$ cat src/rtl/uart_pkg.sv
// Shared definitions for the UART transmitter: register offsets, STATUS bit
// positions and the serializer state encoding.
package uart_pkg;

  localparam logic [1:0] REG_TXDATA = 2'd0;
  localparam logic [1:0] REG_STATUS = 2'd1;

  localparam int STATUS_BUSY  = 0;
  localparam int STATUS_FULL  = 1;
  localparam int STATUS_OVF   = 2;
  localparam int STATUS_EMPTY = 3;

  typedef enum logic [1:0] {
    TX_IDLE  = 2'd0,
    TX_START = 2'd1,
    TX_DATA  = 2'd2,
    TX_STOP  = 2'd3
  } tx_state_e;

  // Counter width able to hold 0..n-1, never narrower than one bit.
  function automatic int cnt_width(input int n);
    return (n > 1) ? $clog2(n) : 1;
  endfunction

endpackage

$ cat src/rtl/uart_tx.sv
// 8N1 serializer: takes one byte per valid/ready handshake and shifts it out
// LSB first, each bit held for DIVISOR clock cycles.
module uart_tx
  import uart_pkg::*;
#(
  parameter int DIVISOR = 434
) (
  input  logic       clk_i,
  input  logic       rst_n_i,
  input  logic [7:0] data_i,
  input  logic       valid_i,
  output logic       ready_o,
  output logic       busy_o,
  output logic       tx_o
);

  localparam int                CW       = cnt_width(DIVISOR);
  localparam logic [CW-1:0]     CNT_LAST = CW'(DIVISOR - 1);

  tx_state_e   state_q, state_d;
  logic [CW-1:0] baud_q, baud_d;
  logic [2:0]  bit_q, bit_d;
  logic [7:0]  shift_q, shift_d;
  logic        tx_q, tx_d;
  logic        bit_end;

  assign bit_end = (baud_q == CNT_LAST);

  always_comb begin
    state_d = state_q;
    baud_d  = baud_q;
    bit_d   = bit_q;
    shift_d = shift_q;
    ready_o = 1'b0;

    if (state_q != TX_IDLE) begin
      baud_d = bit_end ? '0 : baud_q + 1'b1;
    end

    case (state_q)
      TX_IDLE: begin
        ready_o = 1'b1;
        if (valid_i) begin
          shift_d = data_i;
          baud_d  = '0;
          state_d = TX_START;
        end
      end
      TX_START: begin
        if (bit_end) begin
          bit_d   = 3'd0;
          state_d = TX_DATA;
        end
      end
      TX_DATA: begin
        if (bit_end) begin
          shift_d = {1'b0, shift_q[7:1]};
          bit_d   = bit_q + 3'd1;
          if (bit_q == 3'd7) begin
            state_d = TX_STOP;
          end
        end
      end
      TX_STOP: begin
        // Accepting the next byte here chains frames with no idle gap.
        if (bit_end) begin
          ready_o = 1'b1;
          if (valid_i) begin
            shift_d = data_i;
            state_d = TX_START;
          end else begin
            state_d = TX_IDLE;
          end
        end
      end
      default: state_d = TX_IDLE;
    endcase
  end

  // Line level is registered from the current state, so it lags the state by one cycle.
  always_comb begin
    tx_d = 1'b1;
    case (state_q)
      TX_START: tx_d = 1'b0;
      TX_DATA:  tx_d = shift_q[0];
      default:  tx_d = 1'b1;
    endcase
  end

  always_ff @(posedge clk_i or negedge rst_n_i) begin
    if (!rst_n_i) begin
      state_q <= TX_IDLE;
      baud_q  <= '0;
      bit_q   <= '0;
      shift_q <= '0;
      tx_q    <= 1'b1;
    end else begin
      state_q <= state_d;
      baud_q  <= baud_d;
      bit_q   <= bit_d;
      shift_q <= shift_d;
      tx_q    <= tx_d;
    end
  end

  assign busy_o = (state_q != TX_IDLE);
  assign tx_o   = tx_q;

endmodule

$ cat src/rtl/uart_io.sv
// Memory-mapped UART transmitter: TXDATA/STATUS registers, a small TX FIFO
// with sticky overflow, feeding the uart_tx serializer.
module uart_io
  import uart_pkg::*;
#(
  parameter int CLK_FREQ_HZ = 50000000,
  parameter int BAUD_RATE   = 115200,
  parameter int FIFO_DEPTH  = 4
) (
  input  logic        clk_i,
  input  logic        rst_n_i,
  input  logic [31:0] uart_addr_i,
  input  logic        uart_rstrb_i,
  output logic [31:0] uart_rdata_o,
  input  logic [3:0]  uart_wmask_i,
  input  logic [31:0] uart_wdata_i,
  output logic        tx_o
);

  localparam int DIVISOR = CLK_FREQ_HZ / BAUD_RATE;
  localparam int PTR_W   = cnt_width(FIFO_DEPTH);
  localparam int CNT_W   = PTR_W + 1;

  logic [7:0]       mem_q [FIFO_DEPTH];
  logic [PTR_W-1:0] wr_ptr_q, wr_ptr_d;
  logic [PTR_W-1:0] rd_ptr_q, rd_ptr_d;
  logic [CNT_W-1:0] count_q, count_d;
  logic             ovf_q, ovf_d;
  logic [31:0]      rdata_q, rdata_d;

  logic [1:0]  reg_sel;
  logic        push_req, push, pop;
  logic        fifo_empty, fifo_full;
  logic        tx_ready, tx_busy;
  logic [31:0] status_w;
  logic        unused_bits;

  assign reg_sel    = uart_addr_i[3:2];
  assign fifo_empty = (count_q == '0);
  assign fifo_full  = (count_q == CNT_W'(FIFO_DEPTH));
  assign push_req   = uart_wmask_i[0] && (reg_sel == REG_TXDATA);
  assign pop        = !fifo_empty && tx_ready;
  // A full FIFO can still take a byte when the serializer drains one in the same cycle.
  assign push       = push_req && (!fifo_full || pop);

  always_comb begin
    status_w               = '0;
    status_w[STATUS_BUSY]  = !fifo_empty || tx_busy;
    status_w[STATUS_FULL]  = fifo_full;
    status_w[STATUS_OVF]   = ovf_q;
    status_w[STATUS_EMPTY] = fifo_empty;
  end

  always_comb begin
    wr_ptr_d = wr_ptr_q;
    rd_ptr_d = rd_ptr_q;
    count_d  = count_q;
    ovf_d    = ovf_q;
    rdata_d  = rdata_q;

    if (push) begin
      wr_ptr_d = wr_ptr_q + 1'b1;
    end
    if (pop) begin
      rd_ptr_d = rd_ptr_q + 1'b1;
    end
    if (push && !pop) begin
      count_d = count_q + CNT_W'(1);
    end else if (pop && !push) begin
      count_d = count_q - CNT_W'(1);
    end

    if (uart_rstrb_i) begin
      rdata_d = (reg_sel == REG_STATUS) ? status_w : '0;
      if (reg_sel == REG_STATUS) begin
        ovf_d = 1'b0;
      end
    end
    // A drop in the same cycle as the clearing read must not be lost.
    if (push_req && fifo_full && !pop) begin
      ovf_d = 1'b1;
    end
  end

  always_ff @(posedge clk_i or negedge rst_n_i) begin
    if (!rst_n_i) begin
      wr_ptr_q <= '0;
      rd_ptr_q <= '0;
      count_q  <= '0;
      ovf_q    <= 1'b0;
      rdata_q  <= '0;
    end else begin
      wr_ptr_q <= wr_ptr_d;
      rd_ptr_q <= rd_ptr_d;
      count_q  <= count_d;
      ovf_q    <= ovf_d;
      rdata_q  <= rdata_d;
    end
  end

  always_ff @(posedge clk_i) begin
    if (push) begin
      mem_q[wr_ptr_q] <= uart_wdata_i[7:0];
    end
  end

  uart_tx #(
    .DIVISOR (DIVISOR)
  ) u_tx (
    .clk_i   (clk_i),
    .rst_n_i (rst_n_i),
    .data_i  (mem_q[rd_ptr_q]),
    .valid_i (!fifo_empty),
    .ready_o (tx_ready),
    .busy_o  (tx_busy),
    .tx_o    (tx_o)
  );

  assign uart_rdata_o = rdata_q;
  assign unused_bits  = ^{uart_addr_i[31:4], uart_addr_i[1:0],
                          uart_wmask_i[3:1], uart_wdata_i[31:8]};

endmodule

$ cat config.mk
export PLATFORM = asap7
export DESIGN_NAME = uart_io
export DESIGN_NICKNAME = d
export VERILOG_FILES = /design/src/rtl/uart_pkg.sv /design/src/rtl/uart_tx.sv /design/src/rtl/uart_io.sv
export SDC_FILE = /design/constraint.sdc
export NUM_CORES = 1
export LEC_CHECK = 0
export BUFFER_PORTS_ARGS = -buffer_cell BUFx2_ASAP7_75t_R
export CAP_MARGIN = 40
export CORE_ASPECT_RATIO = 0.8
export CORE_MARGIN = 0.5
export CORE_UTILIZATION = 50
export CORNER = TC
export DETAILED_ROUTE_END_ITERATION = 10
export MAX_ROUTING_LAYER = M5
export PLACE_DENSITY = 0.84
export SLEW_MARGIN = 20
export SYNTH_ARGS = -nofsm -noshare
export SYNTH_HDL_FRONTEND = slang
export SYNTH_HIERARCHICAL = 1
export SYNTH_MINIMUM_KEEP_SIZE = 0
export SYNTH_SLANG_ARGS = --single-unit
$ cat constraint.sdc
# times in ps, capacitances in fF
create_clock -name clk_i -period 420 [get_ports clk_i]
set_input_delay 84 -clock clk_i [delete_from_list [all_inputs] [get_ports clk_i]]
set_output_delay 84 -clock clk_i [all_outputs]
set_load 10 [all_outputs]
==> impl_metrics.tcl, run 1 <==
set metrics [dict create \
    hold_viol 0 \
    clock-root-buffer "BUFx4" \
    cpPeakStageDelay_ps 74 \
    multi_input_area_um2 25.8 \
    r2r_slack_ps 20 \
    status "finished clean" \
    grt_overflow 0 \
    cp_slowest_cell "DFFASRHQNx1" \
    clkTransAtPathRegs_ps 25 \
    finalCritPeriodShare_pct 95.1 \
    tightestPinTransition_ps 127 \
    h-tree-depth 3 \
    cap_violations 0 \
    wl_per_cell_um 1.78 \
    final.min_clock_period_ps 400 \
    num_io_pins 104 \
    hold-path-endpoint "uart_rdata_o[2]" \
    syn_to_final_growth_pct 7.66 \
    fmax_ghz 2.50 \
    diodes 0 \
    layout_setup_ws_ps 20.4 \
    core_area_um2 108 \
    final_util_pct 55.9 \
    via_per_inst 7.04 \
    arrival_ps 451 \
    power.density_nw_per_um2 10900 \
    ctsLongestPathBuffers 2 \
    fill_cells 511 \
    globalplace.congestion 0.606 \
    critical_path_buf_inv_count 1 \
    worst_hold_path.num_cells 2 \
    register_area_um2 22.6 \
    detail_route.wirelength_um 1010 \
    yosysSeqAreaShare_pct 40.2 \
    die_y_um 10.5 \
    end_kind "flip-flop" \
    first_iter_violations 166 \
    total_power_mw 0.656 \
    skew_ps 4.53 \
    num_rows 34 \
    ys_ff_latch 67 \
    synth_top_cell_area_share_pct 23.6 \
    fin_nets 567 \
    startpoint "u_tx/baud_q[4]" \
    clock-sinks 67 \
    path_common_cell "NOR2x1" \
    worst-setup-path-type "reg2reg" \
    worstRegToRegCells 9 \
    ant_nets 0 \
    slew_headroom_pct 60.4 \
    ir_drop_mv 2.95 \
    netlist_instances 450 \
    insertion_delay_ps 63 \
    dp_hpwl_um 713 \
    synthesis.area_um2 56.1 \
    dr_total_vias 4005 \
    maxSlewViolCount 0 \
    cts_tree "done" \
    cts_setup_buffers 0 \
    p_comb_share_pct 31.3 \
    critPathLaunchType "flip-flop" \
    ys.flop_type "DFFASRHQNx1" \
    synth_top_cell_by_area "DFFASRHQNx1" \
    path_cells "OR2x2 > OR5x1 > NOR2x1 > OA211x2 > NOR2x1 > AOI211x1 > BUFx4f > AND3x1 > AO21x1" \
    p_leak_nw 47.6 \
    grt_usage_pct 12.3 \
    p_int_mw 0.427 \
    worstHoldStart "uart_rstrb_i" \
    min_path_type "in2reg" \
    route.detailed.drc 0 \
    r2r_end "mem_q[2][3]" \
    initial_core_util_pct 52.0 \
    p_switching_mw 0.230 \
    layout_common_cells "INVx1, AO21x1, DFFASRHQNx1, TIEHIx1" \
    dieArea_um2 135 \
    crit_fanout 27 \
    post-place-ws_ps 8.47 \
    holdBufCountCts 0 \
    yosys-top-cells-area "DFFASRHQNx1, DFFHQNx1, AO21x1" \
    layout_commonest_cell "INVx1" \
    rsz0062_at_grt "false" \
    grt_first_pass_wirelength_um 1640 \
    die_w_um 12.8 \
    r2r_start "u_tx/baud_q[4]" \
    p_sw_share_pct 35.0 \
    drive_above_1_share_pct 22.4 \
    worstPathRequired_ps 472 \
    power.share.clock_pct 23.3 \
    report.final.setup_viol 0 \
    ys.warnings.count 33 \
    grt_max_degree 34 \
    yosys.cell_types.count 37 \
    async_reset_ff_share_pct 52.2 \
    crit_family "simple AND/OR/NAND/NOR gates" \
    cts_buffers 9 \
    fin_worst_hold_slack_ps 28.1 \
    io_buffers 18 \
    drt-pass1-iter-count 4 \
    finalSetupTns_ps 0 \
    pwr-share-seq_pct 45.4 \
    avgSynthCellArea_um2 0.125 \
    first_global_vias 3557 \
]
==> power by group through the flow <==
stage | Clock [mW] | Combinational [mW] | Sequential, mW
global placement | 0 | 0.200 | 0.303
floorplan | 0 | 0.204 | 0.287
CTS | 0.154 | 0.204 | 0.298
global route | 0.160 | 0.214 | 0.302
finish | 0.153 | 0.205 | 0.298
detailed placement | 0 | 0.202 | 0.305
==> cells by family (layout without fill, tap and decap cells) <==
logic type | Yosys count | count (layout) | share of synthesized area, %
and+or+nand+nor | 130 | 130 | 21.8
buffers and inverters | 124 | 115 | 13.7
AOI/OAI and AO/OA | 120 | 120 | 22.4
DFF | 67 | 67 | 40.2
xor gates and xnor gates | 6 | 6 | 1.71
other | 3 | 63 | 0.234
==> cell type report <==
| cell class | instances | area share (%) |
|---|---|---|
| clock inverter | 4 | 0.579 |
| clock buffer | 12 | 2.70 |
| sequential | 67 | 37.4 |
| multi-input combinational | 256 | 42.6 |
| inverter | 70 | 5.07 |
| tap | 68 | 3.28 |
| tie | 63 | 4.56 |
| timing repair buffer | 29 | 3.81 |
==> metrics by stage <==
stage	cell area [um2]	cells
after floorplan	58.8	510
final	60.4	569
after global routing	60.4	569
after global placement	58.4	553
after detailed placement	58.4	553
after CTS	60.4	569
==> flip-flops by register name, summed over array words and instances, names as in the netlist <==
signal and flops:
u_tx/shift_q 8, uart_rdata_o 4, u_tx/state_q 2, u_tx/bit_q 3, wr_ptr_q 2, mem_q 32
u_tx/tx_o 1, count_q 3, ovf_q 1, rd_ptr_q 2, u_tx/baud_q 9
==> synthesized netlist by cell type, types with 5 or more instances <==
cell,count
AND4x1,13
OR2x2,5
INVx1,70
DFFASRHQNx1,35
OA211x2,19
AND3x1,32
NOR2x1,19
OA21x2,16
AO21x1,59
BUFx2,44
OR3x1,14
OR4x1,12
DFFHQNx1,32
XNOR2x2,6
NAND2x1,16
OAI21x1,7
BUFx6f,6
AND2x2,9
==> worst max path at each step <==
stage	to	slack (ps)	depth (start not counted)
after floorplan	mem_q[3][7]	13	13
after global placement	mem_q[2][0]	16	9
after detailed placement	mem_q[2][3]	8	9
after CTS	mem_q[0][7]	7	9
after global routing	mem_q[1][5]	13	9
final	mem_q[2][3]	20	9
==> per-layer routing <==
metal / up-vias / part of all wire, % / track usage (%) / wire length (um)
M4: 43 / 11 / 2.09 / 114
M1: 1522 / - / - / -
M5: 0 / 3.5 / 3.39 / 35
M7: - / 0 / - / 0
M6: 0 / 0 / - / 0
M3: 319 / 46 / 16.9 / 468
M2: 2121 / 39 / 24.1 / 391
==> repair_timing <==
action,in CTS,in global routing
endpoints found under the setup margin,0,16
hold endpoints to repair,0,0
gates resized for setup,0,2
Note: power is estimated with default switching activity, not from simulation.
==> run 2: changes to the inputs <==
--- a/config.mk
+++ b/config.mk
@@ -9,11 +9,12 @@
 export CAP_MARGIN = 40
 export CORE_ASPECT_RATIO = 0.8
 export CORE_MARGIN = 0.5
-export CORE_UTILIZATION = 50
+export CORE_UTILIZATION = 51
 export CORNER = TC
+export CTS_BUF_LIST = BUFx4_ASAP7_75t_R BUFx8_ASAP7_75t_R
 export DETAILED_ROUTE_END_ITERATION = 10
 export MAX_ROUTING_LAYER = M5
-export PLACE_DENSITY = 0.84
+export PLACE_DENSITY = 0.86
 export SLEW_MARGIN = 20
 export SYNTH_ARGS = -nofsm -noshare
 export SYNTH_HDL_FRONTEND = slang
==> impl_metrics.tcl, run 2 (synthesized netlist as in run 1, its figures left out) <==
set metrics [dict create \
    status "finished clean" \
    layout_common_cells "INVx1, AO21x1, DFFASRHQNx1, TIEHIx1" \
    p_leak_nw 46.8 \
    rsz0062_at_grt "false" \
    end_kind "flip-flop" \
    holdBufCountCts 0 \
    drt-pass1-iter-count 4 \
    report.final.setup_viol 0 \
    maxSlewViolCount 0 \
    cts_tree "done" \
    globalplace.congestion 0.614 \
    num_rows 34 \
    ant_nets 0 \
    hold_viol 0 \
    clkTransAtPathRegs_ps 23 \
    clock-root-buffer "BUFx4" \
    layout_setup_ws_ps 25.9 \
    drive_above_1_share_pct 22.4 \
    pwr-share-seq_pct 47.6 \
    dp_hpwl_um 685 \
    grt_overflow 0 \
    path_common_cell "NOR2x1" \
    detail_route.wirelength_um 963 \
    core_area_um2 107 \
    cpPeakStageDelay_ps 74 \
    wl_m3_um 458 \
    power.share.clock_pct 19.6 \
    cts_buffers 9 \
    clock-sinks 67 \
    dieArea_um2 132 \
    cp_slowest_cell "DFFASRHQNx1" \
    die_y_um 10.4 \
    grt_first_pass_wirelength_um 1580 \
    p_switching_mw 0.229 \
    final_area_um2 60.0 \
    fin_nets 567 \
    tightestPinTransition_ps 131 \
    top_layer "M5" \
    cap_violations 0 \
    path_cells "OR2x2 > OR5x1 > NOR2x1 > OA211x2 > NOR2x1 > AOI211x1 > BUFx4f > AND4x1 > AO21x1" \
    p_int_mw 0.397 \
    power.density_nw_per_um2 10400 \
    wl_per_cell_um 1.69 \
    crit_fanout 27 \
    finalSetupTns_ps 0 \
    fmax_ghz 2.54 \
    largest_reg_flops 32 \
    grt_max_degree 34 \
    p_comb_share_pct 32.8 \
    diodes 0 \
    dr_total_vias 3943 \
    initial_core_util_pct 52.4 \
    finalCritPeriodShare_pct 93.8 \
    die_w_um 12.7 \
    fin_worst_hold_slack_ps 28.4 \
    via_per_inst 6.93 \
    layout_commonest_cell "INVx1" \
    syn_to_final_growth_pct 6.85 \
    first_global_vias 3623 \
    place_area_um2 58.4 \
    worstPathRequired_ps 471 \
    arrival_ps 445 \
    num_io_pins 104 \
    post-place-ws_ps 9.40 \
    io_buffers 18 \
    top_register "mem_q" \
    route.detailed.drc 0 \
    h-tree-depth 3 \
    p_sw_share_pct 36.6 \
    first_iter_violations 127 \
    wl_m2_um 359 \
    slew_headroom_pct 59.2 \
    final.min_clock_period_ps 394 \
    critPathLaunchType "flip-flop" \
    top_regs "mem_q: 32 flops, u_tx/baud_q: 9 flops, u_tx/shift_q: 8 flops" \
    ir_drop_mv 2.95 \
    dr_wl_m4_um 114 \
    grt_usage_pct 11.9 \
    insertion_delay_ps 63 \
    min_path_type "in2async" \
    worst-setup-path-type "reg2reg" \
    ctsLongestPathBuffers 2 \
    skew_ps 4.30 \
]
==> run 2: changes by cell type in the layout (fill, tap and decap cells not counted) <==
cell    delta
BUFx10     -1
BUFx2      -1
BUFx24     -1
BUFx4      +1
INVx3      +1
INVx4      +2
INVx5      -2
INVx6      +1
==> run 2: layer usage <==
layer | track usage [%] | up-vias
M7 | - | -
M6 | - | 0
M5 | 3.59 | 0
M4 | 1.72 | 39
M3 | 17.1 | 283
M2 | 22.5 | 2099
M1 | - | 1522
==> run 2: stage by stage <==
stage / power [mW] / util (%) / instances
detailed placement: 0.506 / 54.6 / 553
finish: 0.626 / 56.0 / 569
global route: 0.645 / 56.0 / 569
floorplan: 0.491 / - / 510
global placement: 0.503 / 54.6 / 553
CTS: 0.625 / 56.0 / 569
==> run 2: timing repair <==
| item | CTS | global route |
|---|---|---|
| setup endpoints to repair | 0 | 16 |
| setup buffers | 0 | 0 |
| resized for setup | 0 | 2 |
==> run 2: cell type report <==
type	count	area, um2
clock buffers	10	1.02
clock inverters	6	0.510
fillers	522	47.1
inverters	70	3.06
multi-input cells	256	25.8
flip-flops and latches	67	22.6
well taps	68	1.98
tie cells	63	2.76
repair buffers	29	2.30
==> run 2: power groups by stage <==
stage,Sequential (mW),Clock (mW),Combinational [mW]
2_1_floorplan,0.287,0,0.204
3_3_place_gp,0.304,0,0.199
3_5_place_dp,0.305,0,0.202
4_1_cts,0.298,0.124,0.203
5_1_grt,0.301,0.129,0.214
6_report,0.298,0.123,0.205
==> run 2: worst max-delay path, delay by kind of cell (launching register included) <==
family,cells,cell delay [ps]
DFF,1,74
buffers and inverters,1,45
and+or+nand+nor,5,164
AOI/OAI and AO/OA,3,93
==> run 2: final timing paths <==
kind | slack, ps | end | cells after the start | startpoint
setup / recovery | 26 | mem_q[1][4] | 9 | u_tx/baud_q[4]
hold / removal | 28 | ovf_q | 1 | rst_n_i
setup reg to reg | 26 | mem_q[1][4] | 9 | u_tx/baud_q[4]
hold reg to reg | 57 | uart_rdata_o[2] | 1 | uart_rdata_o[2]
max in group asynchronous | 314 | u_tx/shift_q[1] | 2 | rst_n_i
min in group clk_i | 29 | uart_rdata_o[2] | 2 | uart_rstrb_i
==> run 3: changes to the inputs <==
--- a/config.mk
+++ b/config.mk
@@ -7,13 +7,15 @@
 export LEC_CHECK = 0
 export BUFFER_PORTS_ARGS = -buffer_cell BUFx2_ASAP7_75t_R
 export CAP_MARGIN = 40
+export CELL_PAD_IN_SITES_DETAIL_PLACEMENT = 0
+export CELL_PAD_IN_SITES_GLOBAL_PLACEMENT = 1
 export CORE_ASPECT_RATIO = 0.8
 export CORE_MARGIN = 0.5
-export CORE_UTILIZATION = 51
+export CORE_UTILIZATION = 39
 export CORNER = TC
 export CTS_BUF_LIST = BUFx4_ASAP7_75t_R BUFx8_ASAP7_75t_R
 export DETAILED_ROUTE_END_ITERATION = 10
-export MAX_ROUTING_LAYER = M5
+export HOLD_SLACK_MARGIN = 6.0
 export PLACE_DENSITY = 0.86
 export SLEW_MARGIN = 20
 export SYNTH_ARGS = -nofsm -noshare
==> impl_metrics.tcl, run 3 (synthesized netlist as in run 1, its figures left out) <==
set metrics [dict create \
    drt-pass1-iter-count 4 \
    hold_viol 0 \
    finalSetupTns_ps 0 \
    first_global_vias 3645 \
    detail_route.wirelength_um 959 \
    dp_hpwl_um 692 \
    via_per_inst 6.66 \
    h-tree-depth 3 \
    status "finished clean" \
    path_common_cell "NOR2x1" \
    final_cells 579 \
    largest_reg_flops 32 \
    cap_violations 0 \
    finalCritPeriodShare_pct 94.8 \
    skew_ps 4.48 \
    r2r_start "u_tx/baud_q[2]" \
    rsz0062_at_grt "false" \
    p_leak_nw 46.9 \
    tightestPinTransition_ps 131 \
    clock-sinks 67 \
    num_rows 39 \
    clock-root-buffer "BUFx4" \
    dr_total_vias 3859 \
    min_path_type "in2reg" \
    path_cells "INVx1 > OR3x2 > NOR2x1 > OA211x2 > NOR2x1 > AOI211x1 > BUFx4 > AO21x1 > XNOR2x2" \
    final_area_um2 60.4 \
    worstRegToRegCells 9 \
    die_w_um 14.4 \
    grt_usage_pct 7.16 \
    maxSlewViolCount 0 \
    startpoint "u_tx/baud_q[2]" \
    clkTransAtPathRegs_ps 23 \
    syn_to_final_growth_pct 7.50 \
    critPathLaunchType "flip-flop" \
    power.density_nw_per_um2 10400 \
    r2r_end "count_q[0]" \
    worstPathRequired_ps 464 \
    ir_drop_mv 2.75 \
    ant_nets 0 \
    route.detailed.drc 0 \
    r2r_slack_ps 22 \
    final.min_clock_period_ps 398 \
    dr_wl_m4_um 53 \
    cp-endpoint "count_q[0]" \
    first_iter_violations 76 \
    drive_above_1_share_pct 22.4 \
    fmax_ghz 2.51 \
    cp_slowest_cell "DFFASRHQNx1" \
    initial_core_util_pct 40.0 \
    report.final.setup_viol 0 \
    grt_overflow 0 \
    top_register "mem_q" \
    dieArea_um2 169 \
    dp_cells 563 \
    insertion_delay_ps 62 \
    ctsLongestPathBuffers 2 \
    grt_max_degree 34 \
    num_io_pins 104 \
    diodes 0 \
    slew_headroom_pct 58.9 \
    end_kind "flip-flop" \
    holdBufCountCts 0 \
    cts_tree "done" \
    wl_per_cell_um 1.66 \
    die_y_um 11.7 \
    layout_commonest_cell "INVx1" \
    layout_common_cells "INVx1, AO21x1, DFFASRHQNx1, TIEHIx1" \
    final_util_pct 43.0 \
    crit_fanout 28 \
    place_area_um2 58.7 \
    io_buffers 18 \
    wl_m2_um 406 \
    arrival_ps 442 \
    total_power_mw 0.629 \
    cpPeakStageDelay_ps 76 \
    wl_m3_um 467 \
    fin_nets 567 \
    worst-setup-path-type "reg2reg" \
    globalplace.congestion 0.519 \
    cts_buffers 9 \
    core_area_um2 140 \
    grt_first_pass_wirelength_um 1600 \
    top_regs "mem_q: 32 flops, u_tx/baud_q: 9 flops, u_tx/shift_q: 8 flops" \
]
run 3: final cells by class:
class | instances | area, um2
Fill cell | 707 | 80.1
Multi-Input combinational cell | 256 | 25.8
Sequential cell | 67 | 22.6
Inverter | 70 | 3.06
Tie cell | 63 | 2.76
Timing Repair Buffer | 29 | 2.29
Tap cell | 78 | 2.27
Clock buffer | 12 | 1.30
Clock inverter | 4 | 0.321
run 3: timing repair:
item,CTS,global route
setup buffers,0,0
resized for setup,0,2
endpoints found under the setup margin,0,18
run 3: worst min-delay path by stage:
stage / start / cells past startpoint / endpoint
final: uart_rstrb_i / 2 / uart_rdata_o[2]
after global routing: uart_rstrb_i / 2 / uart_rdata_o[2]
after CTS: uart_rstrb_i / 2 / uart_rdata_o[2]
after detailed placement: uart_rdata_o[2] / 1 / uart_rdata_o[2]
after global placement: uart_rdata_o[2] / 1 / uart_rdata_o[2]
after floorplan: uart_rdata_o[2] / 1 / uart_rdata_o[2]
run 3: stage by stage:
step / hold slack, ps / worst slack (ps)
after floorplan: 54.7 / 12.7
after global placement: 56.8 / 13.0
after detailed placement: 57.7 / 11.0
after CTS: 27.0 / 7.80
after global routing: 25.5 / 7.00
final: 28.8 / 21.9
run 3: routing by layer:
metal  GRT usage, %  vias to the layer above  part of all wire (%)
M7                0                        -                     0
M2             17.2                     2117                    42
M3             14.0                      180                    49
M5             2.89                        0                   3.3
M4            0.911                       40                   5.5
M1                -                     1522                     -
M6                0                        0                     0
run 3: worst max-delay path: cells and delay by family (launching register included):
| family | cells | cell delay [ps] |
|---|---|---|
| AO/OA/AOI/OAI | 3 | 109 |
| buffers and inverters | 2 | 82 |
| flip-flops | 1 | 76 |
| XOR/XNOR | 1 | 29 |
| AND/OR/NAND/NOR | 3 | 79 |
run 3: where the power goes:
part / internal, mW / switching [mW]
Combinational: 0.0955 / 0.107
Clock: 0.0588 / 0.0693
Sequential: 0.252 / 0.0460
